The PDK used here is ASAP7 with modified .lib files: the timing, capacitance and power values were changed, while the .lef, .gds and wire RC files are unchanged. All results below are for the modified .lib, and differ from what the original PDK gives.

[src/rtl/axi_master_write_pkg.sv]
`default_nettype none
// ============================================================================
// Module      : axi_master_write_pkg
// Description : Shared state codes, AXI field constants and burst-length
//               helper for the DDR3 AXI write master.
// Revision    : 1.0 - initial release
// ============================================================================
package axi_master_write_pkg;

  typedef enum logic [2:0] {
    ST_IDLE    = 3'd0,
    ST_WA_WAIT = 3'd1,
    ST_WA_HS   = 3'd2,
    ST_WD_PROC = 3'd3,
    ST_WB_WAIT = 3'd4,
    ST_WR_DONE = 3'd5
  } wr_state_e;

  localparam logic [1:0] AXI_BURST_INCR = 2'b01;
  localparam logic [2:0] AXI_SIZE_8B    = 3'b011;
  localparam logic [1:0] AXI_RESP_OKAY  = 2'b00;
  localparam logic [3:0] AXI_CACHE_DEF  = 4'b0011;

  // Beat count clamped to the burst limit, returned in AWLEN (beats-1) form.
  function automatic logic [7:0] burst_awlen(input logic [9:0] len,
                                             input int unsigned max_len);
    logic [9:0] clamped;
    clamped = (len > 10'(max_len)) ? 10'(max_len) : len;
    return 8'(clamped - 10'd1);
  endfunction

endpackage
`default_nettype wire

[src/rtl/axi_master_write.sv]
`default_nettype none
// ============================================================================
// Module      : axi_master_write
// Description : Single INCR-burst AXI write master feeding 64-bit beats from
//               an FWFT FIFO into the DDR3 controller's AXI slave port.
// Revision    : 1.0 - initial release
// ============================================================================
module axi_master_write
  import axi_master_write_pkg::*;
#(
  parameter logic [3:0]  C_AXI_ID  = 4'b1111,
  parameter int unsigned C_MAX_LEN = 256
) (
  input  logic        ACLK,
  input  logic        ARESETN,
  output logic [3:0]  M_AXI_AWID,
  output logic [31:0] M_AXI_AWADDR,
  output logic [7:0]  M_AXI_AWLEN,
  output logic [2:0]  M_AXI_AWSIZE,
  output logic [1:0]  M_AXI_AWBURST,
  output logic [1:0]  M_AXI_AWLOCK,
  output logic [3:0]  M_AXI_AWCACHE,
  output logic [2:0]  M_AXI_AWPROT,
  output logic [3:0]  M_AXI_AWQOS,
  output logic        M_AXI_AWVALID,
  input  logic        M_AXI_AWREADY,
  output logic [63:0] M_AXI_WDATA,
  output logic [7:0]  M_AXI_WSTRB,
  output logic        M_AXI_WLAST,
  output logic        M_AXI_WVALID,
  input  logic        M_AXI_WREADY,
  input  logic [3:0]  M_AXI_BID,
  input  logic [1:0]  M_AXI_BRESP,
  input  logic        M_AXI_BVALID,
  output logic        M_AXI_BREADY,
  input  logic        WR_START,
  input  logic [31:0] WR_ADRS,
  input  logic [9:0]  WR_LEN,
  output logic        WR_READY,
  output logic        WR_FIFO_RE,
  input  logic [63:0] WR_FIFO_DATA,
  output logic        WR_DONE,
  output logic        WR_ERR
);

  wr_state_e   r_state;
  wr_state_e   w_next;
  logic [31:0] r_awaddr;
  logic [7:0]  r_awlen;
  logic [7:0]  r_cnt;
  logic        r_err;
  logic        w_start_ok;
  logic        w_last;
  logic        w_awvalid;
  logic        w_wvalid;
  logic        w_bready;
  logic        w_done;
  logic        w_idle;
  logic        w_unused;

  assign w_start_ok = WR_START && (WR_LEN != 10'd0);
  assign w_last     = (r_cnt == r_awlen);
  assign w_unused   = ^M_AXI_BID;

  always_ff @(posedge ACLK or negedge ARESETN) begin
    if (!ARESETN) begin
      r_state  <= ST_IDLE;
      r_awaddr <= '0;
      r_awlen  <= '0;
      r_cnt    <= '0;
      r_err    <= 1'b0;
    end else begin
      r_state <= w_next;
      if (r_state == ST_IDLE && w_start_ok) begin
        r_awaddr <= WR_ADRS;
        r_awlen  <= burst_awlen(WR_LEN, C_MAX_LEN);
        r_cnt    <= '0;
        r_err    <= 1'b0;
      end
      if (r_state == ST_WD_PROC && M_AXI_WREADY)
        r_cnt <= r_cnt + 8'd1;
      if (r_state == ST_WB_WAIT && M_AXI_BVALID)
        r_err <= (M_AXI_BRESP != AXI_RESP_OKAY);
    end
  end

  // All handshake outputs decode straight from the state register.
  always_comb begin
    w_next    = r_state;
    w_awvalid = 1'b0;
    w_wvalid  = 1'b0;
    w_bready  = 1'b0;
    w_done    = 1'b0;
    w_idle    = 1'b0;
    case (r_state)
      ST_IDLE: begin
        w_idle = 1'b1;
        if (w_start_ok) w_next = ST_WA_WAIT;
      end
      ST_WA_WAIT: w_next = ST_WA_HS;
      ST_WA_HS: begin
        w_awvalid = 1'b1;
        if (M_AXI_AWREADY) w_next = ST_WD_PROC;
      end
      ST_WD_PROC: begin
        w_wvalid = 1'b1;
        if (M_AXI_WREADY && w_last) w_next = ST_WB_WAIT;
      end
      ST_WB_WAIT: begin
        w_bready = 1'b1;
        if (M_AXI_BVALID) w_next = ST_WR_DONE;
      end
      ST_WR_DONE: begin
        w_done = 1'b1;
        w_next = ST_IDLE;
      end
      default: w_next = ST_IDLE;
    endcase
  end

  assign M_AXI_AWID    = C_AXI_ID;
  assign M_AXI_AWADDR  = r_awaddr;
  assign M_AXI_AWLEN   = r_awlen;
  assign M_AXI_AWSIZE  = AXI_SIZE_8B;
  assign M_AXI_AWBURST = AXI_BURST_INCR;
  assign M_AXI_AWLOCK  = 2'b00;
  assign M_AXI_AWCACHE = AXI_CACHE_DEF;
  assign M_AXI_AWPROT  = 3'b000;
  assign M_AXI_AWQOS   = 4'b0000;
  assign M_AXI_AWVALID = w_awvalid;
  assign M_AXI_WDATA   = WR_FIFO_DATA;
  assign M_AXI_WSTRB   = 8'hFF;
  assign M_AXI_WLAST   = w_wvalid && w_last;
  assign M_AXI_WVALID  = w_wvalid;
  assign M_AXI_BREADY  = w_bready;
  assign WR_READY      = w_idle;
  assign WR_FIFO_RE    = w_wvalid && M_AXI_WREADY;
  assign WR_DONE       = w_done;
  assign WR_ERR        = r_err;

endmodule
`default_nettype wire

[config.mk]
export PLATFORM = asap7
export DESIGN_NAME = axi_master_write
export DESIGN_NICKNAME = d
export VERILOG_FILES = /design/src/rtl/axi_master_write_pkg.sv /design/src/rtl/axi_master_write.sv
export SDC_FILE = /design/constraint.sdc
export NUM_CORES = 1
export LEC_CHECK = 0
export BC_NLDM_LIB_FILES = /design/modified/asap7sc7p5t_AO_RVT_FF_nldm_211120.lib /design/modified/asap7sc7p5t_INVBUF_RVT_FF_nldm_220122.lib /design/modified/asap7sc7p5t_OA_RVT_FF_nldm_211120.lib /design/modified/asap7sc7p5t_SIMPLE_RVT_FF_nldm_211120.lib /design/modified/asap7sc7p5t_SEQ_RVT_FF_nldm_220123.lib
export BUFFER_PORTS_ARGS = -buffer_cell BUFx3_ASAP7_75t_R
export CAP_MARGIN = 10
export CORE_UTILIZATION = 30
export CORNER = BC
export DETAILED_ROUTE_END_ITERATION = 8
export GPL_TIMING_DRIVEN = 0
export SLEW_MARGIN = 10
export SYNTH_ARGS = -nofsm -noshare
export SYNTH_HDL_FRONTEND = slang
export SYNTH_SLANG_ARGS = --single-unit
[constraint.sdc]
# times in ps, capacitances in fF
create_clock -name ACLK -period 150 [get_ports ACLK]
set_input_delay 15 -clock ACLK [delete_from_list [all_inputs] [get_ports ACLK]]
set_output_delay 15 -clock ACLK [all_outputs]
set_load 2 [all_outputs]
[asap7_excerpts/config.mk]
# From asap7/config.mk (excerpt)
# The design's config.mk overrides what is set with ?=.
export DONT_USE_CELLS          = *x1p*_ASAP7* *xp*_ASAP7*
export DONT_USE_CELLS          += SDF* ICG*
export IO_PLACER_H             ?= M4
export IO_PLACER_V             ?= M5
export PLACE_DENSITY ?= 0.60
export MIN_ROUTING_LAYER       ?= M2
export MIN_CLK_ROUTING_LAYER   ?= M4
export MAX_ROUTING_LAYER       ?= M7
[asap7_excerpts/tech.lef]
# From asap7/lef/asap7_tech_1x_201209.lef (excerpt)
LAYER M1
  TYPE ROUTING ;
  DIRECTION VERTICAL ;
  PITCH 0.036 ;
  WIDTH 0.018 ;
END M1
LAYER M2
  TYPE ROUTING ;
  DIRECTION HORIZONTAL ;
  WIDTH 0.018 ;
  PITCH 0.045 0.036 ;
END M2
LAYER M3
  TYPE ROUTING ;
  DIRECTION VERTICAL ;
  PITCH 0.036 ;
  WIDTH 0.018 ;
END M3
LAYER M4
  TYPE ROUTING ;
  DIRECTION HORIZONTAL ;
  PITCH 0.048 ;
  WIDTH 0.024 ;
END M4
LAYER M5
  TYPE ROUTING ;
  DIRECTION VERTICAL ;
  PITCH 0.048 ;
  WIDTH 0.024 ;
END M5
LAYER M6
  TYPE ROUTING ;
  DIRECTION HORIZONTAL ;
  PITCH 0.064 ;
  WIDTH 0.032 ;
END M6
LAYER M7
  TYPE ROUTING ;
  DIRECTION VERTICAL ;
  PITCH 0.064 ;
  WIDTH 0.032 ;
  TYPE ROUTING ;
  DIRECTION VERTICAL ;
END M7
# From asap7/lef/asap7sc7p5t_28_R_1x_220121a.lef (excerpt)
SITE asap7sc7p5t
  CLASS CORE ;
  SIZE 0.054 BY 0.270 ;
END asap7sc7p5t
[asap7_excerpts/setRC.tcl]
# From asap7/setRC.tcl (excerpt)
# Resistance in kohm and capacitance in fF, per um of wire. Final timing uses extracted values instead.
set_layer_rc -layer M2 -resistance 4.62311E-02 -capacitance 1.84542E-01
set_layer_rc -layer M3 -resistance 3.63251E-02 -capacitance 1.53955E-01
set_layer_rc -layer M4 -resistance 2.03083E-02 -capacitance 1.89434E-01
set_layer_rc -layer M5 -resistance 1.93005E-02 -capacitance 1.71593E-01
set_layer_rc -layer M6 -resistance 1.18619E-02 -capacitance 1.76146E-01
set_layer_rc -layer M7 -resistance 1.25311E-02 -capacitance 1.47030E-01
set_wire_rc -signal -resistance 3.23151E-02 -capacitance 1.73323E-01
set_wire_rc -clock -resistance 5.13971E-02 -capacitance 1.44549E-01
[asap7_excerpts/modified/cells.lib]
/* modified .lib: these are not the original PDK's values */
/* An excerpt, not the whole library; the values are the modified ones that the flow read. Cells:
   for some kinds of gate, the type with the most instances after synthesis of the first run. It
   also covers part of the worst setup path after synthesis of the first run. Some of that path's
   arcs have their delay table, with only the index points near the path's slews and loads. The
   other tables are samples, cut to their first index points. Units and nominal conditions, the same
   in each file, are given once. Other cells, attributes and tables are omitted. */
/* /design/modified/asap7sc7p5t_AO_RVT_FF_nldm_211120.lib (modified) */
library (asap7sc7p5t_AO_RVT_FF_nldm_211120) {
  delay_model : table_lookup;
  capacitive_load_unit (1,ff);
  leakage_power_unit : "1pW";
  time_unit : "1ps";
  voltage_unit : "1V";
  input_threshold_pct_fall : 50;
  input_threshold_pct_rise : 50;
  nom_voltage : 0.77;
  output_threshold_pct_fall : 50;
  output_threshold_pct_rise : 50;
  slew_lower_threshold_pct_fall : 10;
  slew_lower_threshold_pct_rise : 10;
  slew_upper_threshold_pct_fall : 90;
  slew_upper_threshold_pct_rise : 90;
  lu_table_template (delay_template_7x7_x1) {
    variable_1 : input_net_transition;
    variable_2 : total_output_net_capacitance;
  }
  cell (AO21x2_ASAP7_75t_R) {
    area : 0.10206;
    leakage_power () {
      value : 122.641;
    }
    pin (Y) {
      direction : output;
      function : "(A1 * A2) + (B)";
      timing () {
        related_pin : "A1";
        timing_sense : positive_unate;
        timing_type : combinational;
        cell_rise (delay_template_7x7_x1) {
          index_1 ("5, 10");
          index_2 ("1.44, 2.88");
          values ( \
            "9.4379, 11.0325", \
            "10.0216, 11.6159" \
          );
        }
      }
    }
    pin (A1) {
      direction : input;
      capacitance : 0.904667;
      rise_capacitance : 0.904667;
      fall_capacitance : 0.894844;
    }
    pin (A2) {
      direction : input;
      capacitance : 0.927915;
      rise_capacitance : 0.927804;
      fall_capacitance : 0.927915;
    }
    pin (B) {
      direction : input;
      capacitance : 0.928284;
      rise_capacitance : 0.917779;
      fall_capacitance : 0.928284;
    }
  }
}
/* /design/modified/asap7sc7p5t_INVBUF_RVT_FF_nldm_220122.lib (modified) */
library (asap7sc7p5t_INVBUF_RVT_FF_nldm_211120) {
  lu_table_template (delay_template_7x7_x1) {
    variable_1 : input_net_transition;
    variable_2 : total_output_net_capacitance;
  }
  power_lut_template (power_template_7x7_x1) {
    variable_1 : input_transition_time;
    variable_2 : total_output_net_capacitance;
  }
  cell (BUFx2_ASAP7_75t_R) {
    area : 0.0729;
    leakage_power () {
      value : 66.9735;
    }
    pin (Y) {
      direction : output;
      function : "A";
      timing () {
        related_pin : "A";
        timing_sense : positive_unate;
        timing_type : combinational;
        cell_rise (delay_template_7x7_x1) {
          index_1 ("5, 10, 20");
          index_2 ("1.44, 2.88");
          values ( \
            "8.85477, 10.4506", \
            "9.91875, 11.5105", \
            "11.8043, 13.3861" \
          );
        }
      }
      internal_power () {
        related_pin : "A";
        rise_power (power_template_7x7_x1) {
          index_1 ("5, 10, 20");
          index_2 ("1.44, 2.88, 5.76");
          values ( \
            "0.238825, 0.249724, 0.261292", \
            "0.231677, 0.241167, 0.252179", \
            "0.225607, 0.232238, 0.238136" \
          );
        }
      }
    }
    pin (A) {
      direction : input;
      capacitance : 0.663598;
      rise_capacitance : 0.663598;
      fall_capacitance : 0.663212;
    }
  }
  cell (INVx1_ASAP7_75t_R) {
    area : 0.04374;
    leakage_power () {
      value : 19.5697;
    }
    pin (Y) {
      direction : output;
      function : "!A";
      timing () {
        related_pin : "A";
        timing_sense : negative_unate;
        timing_type : combinational;
        cell_rise (delay_template_7x7_x1) {
          index_1 ("5, 10, 20");
          index_2 ("0.72, 1.44, 2.88");
          values ( \
            "3.91253, 5.40021, 8.31334", \
            "5.02593, 6.66703, 9.56703", \
            "6.60162, 8.7815, 12.2165" \
          );
        }
      }
    }
    pin (A) {
      direction : input;
      capacitance : 0.998225;
      rise_capacitance : 0.99817;
      fall_capacitance : 0.998225;
    }
  }
}
/* /design/modified/asap7sc7p5t_OA_RVT_FF_nldm_211120.lib (modified) */
library (asap7sc7p5t_OA_RVT_FF_nldm_211120) {
  lu_table_template (delay_template_7x7_x1) {
    variable_1 : input_net_transition;
    variable_2 : total_output_net_capacitance;
  }
  cell (OA21x2_ASAP7_75t_R) {
    area : 0.10206;
    leakage_power () {
      value : 106.554;
    }
    pin (Y) {
      direction : output;
      function : "(A1 * B) + (A2 * B)";
      timing () {
        related_pin : "A1";
        timing_sense : positive_unate;
        timing_type : combinational;
        cell_rise (delay_template_7x7_x1) {
          index_1 ("5, 10");
          index_2 ("1.44, 2.88, 5.76");
          values ( \
            "11.3617, 13.2, 16.3488", \
            "12.4233, 14.262, 17.4084" \
          );
        }
      }
    }
    pin (A1) {
      direction : input;
      capacitance : 0.667826;
      rise_capacitance : 0.65893;
      fall_capacitance : 0.667826;
    }
    pin (A2) {
      direction : input;
      capacitance : 0.700369;
      rise_capacitance : 0.700369;
      fall_capacitance : 0.700295;
    }
    pin (B) {
      direction : input;
      capacitance : 0.687227;
      rise_capacitance : 0.687227;
      fall_capacitance : 0.679592;
    }
  }
}
/* /design/modified/asap7sc7p5t_SIMPLE_RVT_FF_nldm_211120.lib (modified) */
library (asap7sc7p5t_SIMPLE_RVT_FF_nldm_250407) {
  lu_table_template (delay_template_7x7) {
    variable_1 : input_net_transition;
    variable_2 : total_output_net_capacitance;
  }
  power_lut_template (power_template_7x7) {
    variable_1 : input_transition_time;
    variable_2 : total_output_net_capacitance;
  }
  cell (AND2x2_ASAP7_75t_R) {
    area : 0.08748;
    cell_leakage_power : 61.231;
    leakage_power () {
      value : 61.231;
    }
    pin (Y) {
      direction : output;
      function : "(A * B)";
      internal_power () {
        related_pin : "B";
        rise_power (power_template_7x7) {
          index_1 ("5, 10, 20");
          index_2 ("1.44, 2.88");
          values ( \
            "0.958607, 0.990618", \
            "0.944112, 0.972093", \
            "0.92587, 0.943177" \
          );
        }
      }
    }
    pin (A) {
      direction : input;
      capacitance : 0.554216;
      rise_capacitance : 0.554216;
      fall_capacitance : 0.543151;
    }
    pin (B) {
      direction : input;
      capacitance : 0.565471;
      rise_capacitance : 0.564616;
      fall_capacitance : 0.565471;
    }
  }
  cell (AND2x4_ASAP7_75t_R) {
    area : 0.1458;
    pin (Y) {
      direction : output;
      function : "(A * B)";
      timing () {
        related_pin : "B";
        timing_sense : positive_unate;
        timing_type : combinational;
        cell_rise (delay_template_7x7) {
          index_1 ("5, 10, 20");
          index_2 ("2.88, 5.76, 11.52");
          values ( \
            "9.97493, 11.7471, 14.8112", \
            "11.0095, 12.7789, 15.8429", \
            "12.84, 14.6198, 17.6829" \
          );
        }
      }
    }
    pin (A) {
      direction : input;
      capacitance : 1.10572;
      rise_capacitance : 1.10572;
      fall_capacitance : 1.08357;
    }
    pin (B) {
      direction : input;
      capacitance : 1.06555;
      rise_capacitance : 1.06366;
      fall_capacitance : 1.06555;
    }
  }
  cell (NAND2x1_ASAP7_75t_R) {
    area : 0.08748;
    cell_leakage_power : 37.2416;
    leakage_power () {
      value : 37.2416;
    }
    pin (Y) {
      direction : output;
      function : "(!A) + (!B)";
      timing () {
        related_pin : "A";
        timing_sense : negative_unate;
        timing_type : combinational;
        cell_rise (delay_template_7x7) {
          index_1 ("5, 10, 20");
          index_2 ("0.72, 1.44");
          values ( \
            "7.67739, 9.65963", \
            "9.30004, 11.2941", \
            "12.1714, 14.544" \
          );
        }
      }
    }
    pin (A) {
      direction : input;
      capacitance : 1.55373;
      rise_capacitance : 1.55373;
      fall_capacitance : 1.50525;
    }
    pin (B) {
      direction : input;
      capacitance : 1.55599;
      rise_capacitance : 1.55367;
      fall_capacitance : 1.55599;
    }
  }
  cell (NOR2x1_ASAP7_75t_R) {
    area : 0.08748;
    cell_leakage_power : 30.7348;
    leakage_power () {
      value : 30.7348;
    }
    pin (Y) {
      direction : output;
      function : "(!A * !B)";
      timing () {
        related_pin : "A";
        timing_sense : negative_unate;
        timing_type : combinational;
        cell_rise (delay_template_7x7) {
          index_1 ("5, 10, 20");
          index_2 ("0.72, 1.44");
          values ( \
            "5.35426, 6.84497", \
            "6.316, 7.85429", \
            "7.55503, 9.38909" \
          );
        }
      }
    }
    pin (A) {
      direction : input;
      capacitance : 1.51432;
      rise_capacitance : 1.46332;
      fall_capacitance : 1.51432;
    }
    pin (B) {
      direction : input;
      capacitance : 1.53482;
      rise_capacitance : 1.53482;
      fall_capacitance : 1.5321;
    }
  }
  cell (OR3x1_ASAP7_75t_R) {
    area : 0.08748;
    cell_leakage_power : 52.4208;
    leakage_power () {
      value : 52.4208;
    }
    pin (Y) {
      direction : output;
      function : "(A) + (B) + (C)";
    }
    pin (A) {
      direction : input;
      capacitance : 0.941321;
      rise_capacitance : 0.941321;
      fall_capacitance : 0.939552;
    }
    pin (B) {
      direction : input;
      capacitance : 0.882989;
      rise_capacitance : 0.866102;
      fall_capacitance : 0.882989;
    }
    pin (C) {
      direction : input;
      capacitance : 0.930626;
      rise_capacitance : 0.911755;
      fall_capacitance : 0.930626;
    }
  }
  cell (OR4x1_ASAP7_75t_R) {
    area : 0.10206;
    pin (Y) {
      direction : output;
      function : "(A) + (B) + (C) + (D)";
      timing () {
        related_pin : "D";
        timing_sense : positive_unate;
        timing_type : combinational;
        cell_fall (delay_template_7x7) {
          index_1 ("20, 40");
          index_2 ("2.88, 5.76");
          values ( \
            "27.9375, 34.1852", \
            "29.9169, 36.2179" \
          );
        }
      }
    }
    pin (A) {
      direction : input;
      capacitance : 0.945979;
      rise_capacitance : 0.945979;
      fall_capacitance : 0.943747;
    }
    pin (B) {
      direction : input;
      capacitance : 0.883649;
      rise_capacitance : 0.867087;
      fall_capacitance : 0.883649;
    }
    pin (C) {
      direction : input;
      capacitance : 0.881761;
      rise_capacitance : 0.863519;
      fall_capacitance : 0.881761;
    }
    pin (D) {
      direction : input;
      capacitance : 0.907838;
      rise_capacitance : 0.888005;
      fall_capacitance : 0.907838;
    }
  }
  cell (TIEHIx1_ASAP7_75t_R) {
    area : 0.04374;
    cell_leakage_power : 0.570798;
    leakage_power () {
      value : 0.570798;
    }
    pin (H) {
      direction : output;
      function : "1";
    }
  }
  cell (XOR2x2_ASAP7_75t_R) {
    area : 0.16038;
    cell_leakage_power : 124.599;
    leakage_power () {
      value : 124.599;
    }
    pin (Y) {
      direction : output;
      function : "(A * !B) + (!A * B)";
      timing () {
        related_pin : "B";
        timing_sense : non_unate;
        timing_type : combinational;
        cell_rise (delay_template_7x7) {
          index_1 ("10, 20, 40");
          index_2 ("1.44, 2.88");
          values ( \
            "18.0284, 19.8926", \
            "20.1301, 21.9927", \
            "23.2746, 25.1289" \
          );
        }
      }
    }
    pin (A) {
      direction : input;
      capacitance : 1.15516;
      rise_capacitance : 1.06571;
      fall_capacitance : 1.15516;
    }
    pin (B) {
      direction : input;
      capacitance : 1.25482;
      rise_capacitance : 1.25482;
      fall_capacitance : 1.24723;
    }
  }
}
/* /design/modified/asap7sc7p5t_SEQ_RVT_FF_nldm_220123.lib (modified) */
library (asap7sc7p5t_SEQ_RVT_FF_nldm_220123) {
  lu_table_template (delay_template_7x7) {
    variable_1 : input_net_transition;
    variable_2 : total_output_net_capacitance;
  }
  power_lut_template (passive_power_template_7x1) {
    variable_1 : input_transition_time;
  }
  cell (DFFASRHQNx1_ASAP7_75t_R) {
    area : 0.37908;
    leakage_power () {
      value : 160.164;
    }
    pin (QN) {
      direction : output;
      function : "IQN";
      timing () {
        related_pin : "CLK";
        timing_sense : non_unate;
        timing_type : rising_edge;
        cell_fall (delay_template_7x7) {
          index_1 ("5, 10");
          index_2 ("2.88, 5.76");
          values ( \
            "34.5999, 41.7285", \
            "35.7379, 42.8644" \
          );
        }
      }
    }
    pin (CLK) {
      direction : input;
      capacitance : 0.483026;
      rise_capacitance : 0.483026;
      fall_capacitance : 0.48284;
      internal_power () {
        when : "(!D * !RESETN * !SETN * !QN)";
        rise_power (passive_power_template_7x1) {
          index_1 ("5, 10");
          values ( \
            "0.44823, 0.441744" \
          );
        }
      }
    }
    pin (D) {
      direction : input;
      capacitance : 0.598492;
      rise_capacitance : 0.598492;
      fall_capacitance : 0.595691;
    }
    pin (RESETN) {
      direction : input;
      capacitance : 0.770793;
      rise_capacitance : 0.770793;
      fall_capacitance : 0.768291;
    }
    pin (SETN) {
      direction : input;
      capacitance : 1.11788;
      rise_capacitance : 1.11563;
      fall_capacitance : 1.11788;
    }
    ff (IQN,IQNN) {
      clear : "!SETN";
      clocked_on : "CLK";
      next_state : "!D";
      preset : "!RESETN";
    }
  }
}
Results with the modified .lib:
# Cells and area after synthesis of the first run, for the excerpt's cell types
# synth_cell_usage
cell_type,count,total_area_um2
BUFx2,100,7.290
INVx1,53,2.318
DFFASRHQNx1,52,19.712
AND2x2,35,3.062
AO21x2,26,2.654
XOR2x2,9,1.443
OA21x2,9,0.919
OR3x1,8,0.700
OR4x1,6,0.612
NOR2x1,6,0.525
NAND2x1,2,0.175
AND2x4,1,0.146
TIEHIx1,1,0.044
types not in the excerpt (20),65,7.582
all cells,373,47.181

# Slew, load and delay along the worst setup path after synthesis of the first run
# OpenSTA, ideal clock, no wires.
# synth_path_start
kind,register to register
launch_clock_arrival_ps,0.0
# synth_path_arcs
cell_type,arc,edge_in_out,input_transition_ps,load_fF,arc_delay_ps,t_out_ps
DFFASRHQNx1,CLK to QN,rise to fall,0.0,5.07,38.9,38.9
OR4x1,D to Y,fall to fall,27.5,3.66,30.4,69.3
OR2x2,B to Y,fall to fall,19.4,3.02,18.3,87.6
OR3x1,C to Y,fall to fall,9.6,3.40,22.7,110.3
XOR2x2,B to Y,fall to rise,17.1,1.06,19.0,129.3
AND2x4,B to Y,rise to rise,5.7,0.60,8.7,138.0
# synth_path_end
arrival_ps,138.0
required_time_ps,139.3
setup_slack_ps,1.3

Results with the modified .lib:
==> impl_metrics.env, run 1 <==
export IMPL_crit_path_max_incr_delay_ps=35
export IMPL_clk_pin_slew_ps=17
export IMPL_die_width_um=14.54
export IMPL_p_leak_nw=34.99
export IMPL_status="finished with violations"
export IMPL_drt_iter0_markers=41
export IMPL_crit_reg2reg_capture="r_cnt[6]"
export IMPL_h_tree_depth=2
export IMPL_netlist_area_um2=47.18
export IMPL_worst_slew_pin_slew_ps=87.42
export IMPL_path_class="flip-flop to output pin"
export IMPL_crit_chain="XOR2x2, OR4x1, OR5x1, INVx1, BUFx3"
export IMPL_synth_top_cell_area_share=0.4178
export IMPL_cts_max_path_buffers=2
export IMPL_crit_end="M_AXI_WLAST"
export IMPL_skew_ps=3.245
export IMPL_crit_cells=5
export IMPL_regToRegStartpoint="r_cnt[3]"
export IMPL_drtAntennaViolNets=0
export IMPL_ys_types=33
export IMPL_wl_m4_um=148
export IMPL_cap_viol_max_count=0
export IMPL_clock_latency_ps=31
export IMPL_start_kind="flip-flop"
export IMPL_instances_no_fill=777
export IMPL_track_usage=0.06826
export IMPL_rsz0062_at_grt="yes"
export IMPL_cts_inserted_buffers=5
export IMPL_power_density_mw_per_mm2=49280
export IMPL_die_area_um2=211.4
export IMPL_p_total_mw=3.608
export IMPL_violations="hold timing, setup timing"
export IMPL_period_share=1.072
export IMPL_cp_arrival_ps=146
export IMPL_area_delta_synth_final_pct=55.16
export IMPL_synth_area_leaders="DFFASRHQNx1 42%, BUFx2 15%, AND2x2 6.5%"
export IMPL_syn_avg_cell_area_um2=0.1265
export IMPL_r2r_slack_ps=-0.9
export IMPL_synth_largest_area_cell="DFFASRHQNx1"
export IMPL_start_util=0.3045
export IMPL_n_antenna_cell=0
export IMPL_max_freq_mhz=6219
export IMPL_cp_num_buf_inv=2
export IMPL_setup_slack_ps=-10.79
export IMPL_critPathMaxFanout=2
export IMPL_first_pass_iters=2
export IMPL_ios=260
export IMPL_rows=46
export IMPL_setup_violations_final=2
export IMPL_highest_layer="M5"
export IMPL_core_area_um2=154.9
export IMPL_cp_top_family="simple AND/OR/NAND/NOR gates"
export IMPL_dpl_hpwl_um=949.8
export IMPL_overflow=0
export IMPL_worstPathRequired_ps=135
export IMPL_dpl_cell_count=706
export IMPL_fin_hold_ws_ps=-0.008160
export IMPL_m2_length_um=409
export IMPL_ys_seq_elements=52
export IMPL_yosysSeqAreaShare=0.4178
export IMPL_synth_warnings=1
export IMPL_async_flop_share=1.000
export IMPL_cpMaxStageDelayCell="DFFASRHQNx1"
export IMPL_wl_m3_um=524
export IMPL_placed_cell_area_um2=67.45
export IMPL_worstSetupStartpoint="M_AXI_AWLEN[0]"
export IMPL_place_congestion=0.5611
export IMPL_route_detailed_drc=0
export IMPL_min_from="M_AXI_BVALID"
export IMPL_postSynthCellCount=373
export IMPL_ys_flop_type="DFFASRHQNx1"
export IMPL_avgViaCountPerCell=5.265
export IMPL_rr_worst_depth=6
export IMPL_finalCriticalPeriod_ps=160.8
export IMPL_hp_class="primary input to flip-flop"
export IMPL_nNetsFinal=802
export IMPL_worst_setup_path_end_kind="output pin"
export IMPL_maxSlewViolCount=0
export IMPL_numPortBuffers=161
export IMPL_timing_hold_violations_final=1
export IMPL_grt_pass1_wl_um=1889
export IMPL_die_h_um=14.54
export IMPL_grt_max_degree=53
export IMPL_design_area_um2=73.21
export IMPL_vias=4091
export IMPL_clock_sinks=52
export IMPL_grt_pass1_vias=4200
export IMPL_slew_headroom=0.7268
export IMPL_wl_um=1191
export IMPL_cts_root_buf="BUFx4"
export IMPL_wl_per_cell_um=1.533
export IMPL_tritoncts="built"
export IMPL_irDropWorstVdd_uv=8853
export IMPL_layout_drive_gt1_share=0.6365
==> cells by family after synthesis <==
| group | synth area share |
|---|---|
| buf+inv | 0.2268 |
| simple gates | 0.1545 |
| compound gates | 0.1548 |
| flops | 0.4178 |
| xor+xnor | 0.04419 |
| other cells | 0.001854 |
==> placed cells by master (no fill, tap or decap), types with 6 or more instances in the layout <==
master / instances
TIELOx1: 13
AO21x2: 26
DFFASRHQNx1: 52
BUFx2: 135
OR3x1: 7
INVx1: 54
AND2x2: 35
XOR2x2: 9
NOR2x1: 6
TIEHIx1: 69
AND3x1: 6
AO21x1: 15
OA21x2: 9
OR2x2: 6
BUFx3: 192
==> what timing repair did <==
action | in CTS | in global routing
resized for setup | 2 | 0
pin swaps | 8 | 8
setup buffers | 22 | 8
hold buffers | 33 | 0
endpoints found under the setup margin | 6 | 2
hold endpoints to repair | 50 | 0
==> synth_stat cells, types with 2 or more instances <==
cell         instances
BUFx2              100
OR3x1                8
NAND2x1              2
OR2x2                6
AND4x1               5
OAI21x1              5
AOI211x1             2
AO21x1              15
XOR2x2               9
OA21x2               9
NOR2x1               6
INVx1               53
OR4x1                6
OA31x2               2
AOI21x1              5
XNOR2x2              4
OA211x2              3
DFFASRHQNx1         52
AND2x2              35
AO21x2              26
AND3x1               6
BUFx12f              3
==> metrics by stage <==
step	setup TNS (ps)	setup WS, ps	hold WS, ps	util
after floorplan	0	1.339	2.491	-
after global placement	-36.05	-5.204	29.64	0.4353
after detailed placement	-54.41	-5.250	30.10	0.4353
after CTS	-12.70	-12.70	0.1375	0.4680
after global routing	-16.02	-14.34	0.4351	0.4725
final	-11.63	-10.79	-0.008160	0.4725
==> worst min path at each step <==
stage / end / slack [ps] / cells after the start
4_1_cts: r_state[0] / 0.1 / 4
5_1_grt: r_state[0] / 0.4 / 4
2_1_floorplan: M_AXI_AWADDR[0] / 2 / 0
3_5_place_dp: M_AXI_AWADDR[22] / 30 / 1
3_3_place_gp: M_AXI_AWADDR[22] / 30 / 1
6_report: r_state[0] / -0.008 / 4
==> worst reg2reg max path: stages (launching register included) <==
cell and delay (ps):
DFFASRHQNx1 35, BUFx3 13, OR4x1 25, OR2x2 17
OR3x2 23, XOR2x2 18, AND2x4 9
==> layer usage <==
metal | vias to the layer above | global-route usage
M1 | 1616 | -
M2 | 2026 | 0.1346
M3 | 315 | 0.1278
M4 | 134 | 0.03831
M5 | 0 | 0.03641
M6 | 0 | 0
M7 | - | 0
==> where the power goes <==
| group | internal, mW | switching (mW) | total [mW] |
|---|---|---|---|
| combinational | 1.25 | 0.854 | 2.11 |
| sequential | 1.11 | 0.130 | 1.24 |
| clock | 0.106 | 0.155 | 0.260 |
==> final cells by class <==
type	count	area, µm²
buffer	105	8.311
clock buffer	7	0.6561
clock inverter	1	0.04374
fill	816	81.72
inverter	54	2.391
multi-input combinational	160	16.71
sequential	52	19.71
tap	92	2.683
tie	82	3.587
timing repair buffer	224	19.11
==> state kept, by name, summed over array words and instances (netlist names) <==
register	count
r_cnt	8
r_state	3
M_AXI_AWADDR	32
WR_ERR	1
M_AXI_AWLEN	8
Note: power is estimated with default switching activity, not from simulation.
==> inputs of run 2 (changes only) <==
Settings changed: ABC_AREA set to 1.
Results with the modified .lib:
==> impl_metrics.env, run 2 <==
export IMPL_postSynthCellCount=391
export IMPL_async_flop_share=1.000
export IMPL_drt_iter0_markers=51
export IMPL_drtAntennaViolNets=0
export IMPL_wl_per_cell_um=1.554
export IMPL_die_width_um=14.58
export IMPL_setup_violations_final=0
export IMPL_rsz0062_at_grt="no"
export IMPL_cts_max_path_buffers=2
export IMPL_ios=260
export IMPL_die_h_um=14.58
export IMPL_p_leak_nw=31.47
export IMPL_skew_ps=2.488
export IMPL_route_detailed_drc=0
export IMPL_yosysSeqAreaShare=0.4155
export IMPL_crit_path_max_incr_delay_ps=43
export IMPL_vias=4253
export IMPL_rows=46
export IMPL_power_density_mw_per_mm2=49440
export IMPL_synth_warnings=1
export IMPL_violations="hold timing"
export IMPL_irDropWorstVdd_uv=9343
export IMPL_finalCriticalPeriod_ps=145.9
export IMPL_dpl_hpwl_um=990.9
export IMPL_cpMaxStageDelayCell="DFFASRHQNx1"
export IMPL_area_delta_synth_final_pct=55.59
export IMPL_fillers=833
export IMPL_slew_headroom=0.7352
export IMPL_start_kind="flip-flop"
export IMPL_fin_hold_ws_ps=-0.06909
export IMPL_syn_avg_cell_area_um2=0.1213
export IMPL_clk_pin_slew_ps=16
export IMPL_critPathMaxFanout=9
export IMPL_crit_chain="NOR2x1, AND3x1, BUFx3, BUFx3"
export IMPL_track_usage=0.07110
export IMPL_setup_slack_ps=4.146
export IMPL_synth_area_leaders="DFFASRHQNx1 42%, BUFx2 15%, AO21x1 8.7%"
export IMPL_overflow=0
export IMPL_cp_arrival_ps=131
export IMPL_cts_inserted_buffers=5
export IMPL_layout_commonest_cell="BUFx3"
export IMPL_ys_flop_type="DFFASRHQNx1"
export IMPL_tritoncts="built"
export IMPL_grt_pass1_vias=4380
export IMPL_synth_top_cell_area_share=0.4155
export IMPL_timing_hold_violations_final=1
export IMPL_start_util=0.3049
export IMPL_netlist_area_um2=47.44
export IMPL_numPortBuffers=161
export IMPL_clock_latency_ps=31
export IMPL_cts_root_buf="BUFx4"
export IMPL_ys_top_cells_by_count="99 x BUFx2, 62 x INVx1, 52 x DFFASRHQNx1"
export IMPL_hp_class="primary input to flip-flop"
export IMPL_avgViaCountPerCell=5.283
export IMPL_place_congestion=0.5789
export IMPL_layout_common_cells="169 x BUFx3, 166 x BUFx2, 69 x TIEHIx1"
export IMPL_largest_reg_flops=32
export IMPL_core_area_um2=155.6
export IMPL_grt_pass1_wl_um=1991
export IMPL_dp_slack_ps=2.142
export IMPL_worstPathRequired_ps=135
export IMPL_wl_um=1251
export IMPL_ys_seq_elements=52
export IMPL_period_share=0.9724
export IMPL_grt_max_degree=53
export IMPL_final_setup_tns_ps=0
export IMPL_worst_setup_path_end_kind="output pin"
export IMPL_r2r_slack_ps=5
export IMPL_die_area_um2=212.4
export IMPL_max_freq_mhz=6856
export IMPL_status="finished with violations"
export IMPL_path_class="flip-flop to output pin"
export IMPL_layout_drive_gt1_share=0.5273
export IMPL_cap_viol_max_count=0
export IMPL_first_pass_iters=4
export IMPL_ys_types=32
export IMPL_h_tree_depth=2
export IMPL_maxSlewViolCount=0
export IMPL_nNetsFinal=830
export IMPL_clock_sinks=52
export IMPL_synth_largest_area_cell="DFFASRHQNx1"
export IMPL_synth_most_common_cell="BUFx2"
export IMPL_n_antenna_cell=0
export IMPL_worst_slew_pin_slew_ps=84.73
export IMPL_cpMostUsedCell="BUFx3"
-- run 2: cell count changes after synthesis, moves of 6 or more --
cell	change
NOR2x1	+41
AO21x1	+32
AND2x2	-31
AO21x2	-24
AND3x1	+10
INVx1	+9
XOR2x2	-9
NAND2x1	+7
OA21x2	-7
OR3x1	-7
OR4x1	-6
-- run 2: worst max-delay path, delay by kind of cell, from the launching register on --
kind	cells	cell delay, ps
DFF	1	43
buffers and inverters	2	25
and+or+nand+nor	2	29
-- run 2: layout make-up --
class	instances	area, µm²	area share
flip-flops and latches	52	19.71	0.2670
repair buffers	235	19.55	0.2649
multi-input cells	168	16.87	0.2285
plain buffers	104	7.888	0.1069
tie cells	82	3.587	0.04859
inverters	64	2.829	0.03832
well taps	92	2.683	0.03634
clock buffers	5	0.5103	0.006913
clock inverters	3	0.1895	0.002568
-- run 2: worst paths after layout --
check                          startpoint               end  cells after the start
setup / recovery               r_state[0]        WR_FIFO_RE                      4
hold / removal                  WR_LEN[3]    M_AXI_AWLEN[3]                      4
setup reg to reg                 r_cnt[0]          r_cnt[7]                      7
hold reg to reg            M_AXI_AWLEN[3]    M_AXI_AWLEN[3]                      1
max in group asynchronous         ARESETN  M_AXI_AWADDR[16]                      2
min in group asynchronous         ARESETN  M_AXI_AWADDR[29]                      2
-- run 2: cell families (layout without fill, tap and decap cells) --
group | Yosys count | in the layout | synth area share
DFF | 52 | 52 | 0.4155
and+or+nand+nor | 88 | 88 | 0.1730
other | 2 | 82 | 0.001844
xor gates and xnor gates | 10 | 10 | 0.03442
AOI/OAI and AO/OA | 70 | 70 | 0.1481
buffers and inverters | 169 | 411 | 0.2271
-- run 2: report_power, final --
part | total, mW | switching (mW) | internal [mW]
clock | 0.272 | 0.177 | 0.0953
sequential | 1.39 | 0.260 | 1.13
combinational | 1.99 | 0.864 | 1.13
total | 3.65 | 1.30 | 2.35
-- run 2: repair_timing --
item                                   4_1_cts  5_1_grt
endpoints found under the hold margin       68        0
setup buffers                                3        2
gates resized for setup                      0        1
setup endpoints to repair                    2        3
pin swaps                                    0        0
hold buffers                                69        0
-- run 2: per-layer routing --
layer  routed length, µm  global-route usage  up-vias  share of wire
M7                     0                   0        -              0
M6                     0                   0        0              0
M5                    84             0.02884        0          0.067
M4                   183             0.03870      116           0.15
M3                   535              0.1326      372           0.43
M2                   448              0.1506     2100           0.36
M1                     -                   -     1665              -
-- run 2: stage by stage --
stage	power [mW]	instances	area, µm²	utilization
after detailed placement	3.321	724	67.71	0.4352
after global placement	3.310	724	67.71	0.4352
after CTS	3.659	804	73.70	0.4737
final	3.650	805	73.82	0.4744
after global routing	3.768	805	73.82	0.4744
after floorplan	2.717	471	50.94	-
==> inputs of run 3 (changes only) <==
Settings changed: CORE_MARGIN set to 1.2.
Results with the modified .lib:
==> impl_metrics.env, run 3 (synthesis gave the netlist of run 2 again) <==
export IMPL_route_detailed_drc=0
export IMPL_final_setup_tns_ps=0
export IMPL_drtAntennaViolNets=0
export IMPL_comb_power_share=0.552
export IMPL_p_switching_mw=1.288
export IMPL_h_tree_depth=2
export IMPL_maxSlewViolCount=0
export IMPL_switching_share=0.3510
export IMPL_instances_no_fill=805
export IMPL_area_delta_synth_final_pct=55.87
export IMPL_clock_latency_ps=30
export IMPL_register_area_um2=19.71
export IMPL_die_width_um=14.98
export IMPL_vias=4260
export IMPL_p_clk_frac=0.076
export IMPL_period_share=0.9738
export IMPL_grt_max_degree=53
export IMPL_crit_chain="INVx1, AND3x4, AND3x1, AND2x2, AND3x1, AND2x2, AO21x2"
export IMPL_layout_common_cells="169 x BUFx3, 168 x BUFx2, 69 x TIEHIx1"
export IMPL_largest_reg_flops=32
export IMPL_irDropWorstVdd_uv=8456
export IMPL_crit_path_max_incr_delay_ps=40
export IMPL_die_area_um2=224.3
export IMPL_skew_ps=2.240
export IMPL_grt_pass1_wl_um=2014
export IMPL_core_area_um2=155.6
export IMPL_status="completed"
export IMPL_final_util=0.4753
export IMPL_dpl_cell_count=724
export IMPL_p_leak_nw=31.59
export IMPL_cts_max_path_buffers=2
export IMPL_rows=46
export IMPL_setup_violations_final=0
export IMPL_fillers=819
export IMPL_worst_setup_path_end_kind="flip-flop"
export IMPL_grt_pass1_vias=4167
export IMPL_start_kind="flip-flop"
export IMPL_r2r_slack_ps=4
export IMPL_wl_um=1300
export IMPL_timing_hold_violations_final=0
export IMPL_whs_path_depth=4
export IMPL_slew_headroom=0.7236
export IMPL_critPathMaxFanout=4
export IMPL_start_util=0.3049
export IMPL_cts_inserted_buffers=5
export IMPL_dpl_hpwl_um=1055
export IMPL_track_usage=0.06865
export IMPL_worstPathRequired_ps=170
export IMPL_cp_num_buf_inv=1
export IMPL_die_h_um=14.98
export IMPL_cts_root_buf="BUFx4"
export IMPL_first_pass_iters=3
export IMPL_cp_top_family="simple AND/OR/NAND/NOR gates"
export IMPL_min_from="WR_LEN[3]"
export IMPL_min_to="M_AXI_AWLEN[3]"
export IMPL_internal_power_mw=2.381
export IMPL_rsz0062_at_grt="no"
export IMPL_tritoncts="built"
export IMPL_worst_slew_pin_slew_ps=88.44
export IMPL_layout_commonest_cell="BUFx3"
export IMPL_regToRegStartpoint="r_cnt[0]"
export IMPL_wl_per_cell_um=1.615
export IMPL_setup_slack_ps=3.929
export IMPL_power_density_mw_per_mm2=49620
export IMPL_rr_worst_depth=7
export IMPL_crit_reg2reg_capture="r_cnt[7]"
export IMPL_ios=260
export IMPL_numPortBuffers=161
export IMPL_path_class="flip-flop to flip-flop"
export IMPL_cap_viol_max_count=0
export IMPL_p_total_mw=3.669
export IMPL_max_freq_mhz=6846
export IMPL_overflow=0
export IMPL_clk_pin_slew_ps=15
export IMPL_cpMaxStageDelayCell="DFFASRHQNx1"
export IMPL_drt_iter0_markers=56
export IMPL_avgViaCountPerCell=5.292
export IMPL_p_seq_frac=0.372
export IMPL_dp_slack_ps=1.957
export IMPL_finalCriticalPeriod_ps=146.1
export IMPL_nNetsFinal=831
export IMPL_multi_input_area_um2=16.87
export IMPL_hp_class="primary input to flip-flop"
export IMPL_clock_sinks=52
export IMPL_n_antenna_cell=0
export IMPL_place_congestion=0.5461
export IMPL_cp_arrival_ps=166
export IMPL_layout_drive_gt1_share=0.5316
==> run 3: changes by cell type in the layout (fill, tap and decap cells not counted) <==
cell,previous run,this run
INVx3,2,0
INVx1,63,60
INVx2,2,4
BUFx6f,3,4
BUFx2,166,168
==> run 3: worst max path at each step <==
stage | from | to | slack (ps) | cells after the start
2_1_floorplan | r_cnt[0] | r_cnt[7] | 8 | 7
3_3_place_gp | r_cnt[0] | r_cnt[7] | 3 | 7
3_5_place_dp | r_cnt[0] | r_cnt[7] | 2 | 7
4_1_cts | r_cnt[1] | r_cnt[7] | 1 | 7
5_1_grt | r_state[2] | M_AXI_AWLEN[6] | 0.7 | 8
6_report | r_cnt[0] | r_cnt[7] | 4 | 7
==> run 3: final cells by class <==
class	instances	area share
multi-input cells	168	0.2281
repair buffers	235	0.2644
inverters	64	0.03864
tie cells	82	0.04850
well taps	92	0.03628
flip-flops and latches	52	0.2666
clock buffers	7	0.009858
plain buffers	105	0.1076
==> run 3: through the flow <==
step,cell area [µm²],hold slack [ps]
2_1_floorplan,50.94,2.491
3_3_place_gp,67.71,23.16
3_5_place_dp,67.71,23.27
4_1_cts,73.59,0.05460
5_1_grt,73.95,1.731
6_report,73.95,1.410
==> run 3: layer usage <==
metal | share of wire | routed length (µm) | GRT usage
M2 | 0.38 | 499 | 0.1484
M3 | 0.42 | 540 | 0.1211
M4 | 0.12 | 150 | 0.03482
M5 | 0.084 | 109 | 0.03594
M6 | 0 | 0 | 0
M7 | 0 | 0 | 0
==> run 3: power groups by stage <==
| stage | Clock, mW | Sequential [mW] | Combinational, mW |
|---|---|---|---|
| after floorplan | 0 | 1.39 | 1.33 |
| after global placement | 0 | 1.41 | 1.90 |
| after detailed placement | 0 | 1.41 | 1.91 |
| after CTS | 0.286 | 1.37 | 2.01 |
| after global routing | 0.301 | 1.38 | 2.11 |
| final | 0.279 | 1.36 | 2.03 |
==> run 3: worst reg2reg max path, delay by kind of cell, from the launching register on <==
| family | cells | stage delay (ps) |
|---|---|---|
| buffers and inverters | 1 | 15 |
| AND/OR/NAND/NOR | 5 | 74 |
| flip-flops | 1 | 40 |
| AO/OA/AOI/OAI | 1 | 7 |
==> run 3: timing repair <==
action                     CTS  global route
pin swaps                    0             0
hold endpoints to repair    51             1
hold buffers                67             2
setup buffers                3             2
resized for setup            0             3
setup endpoints to repair    3             3
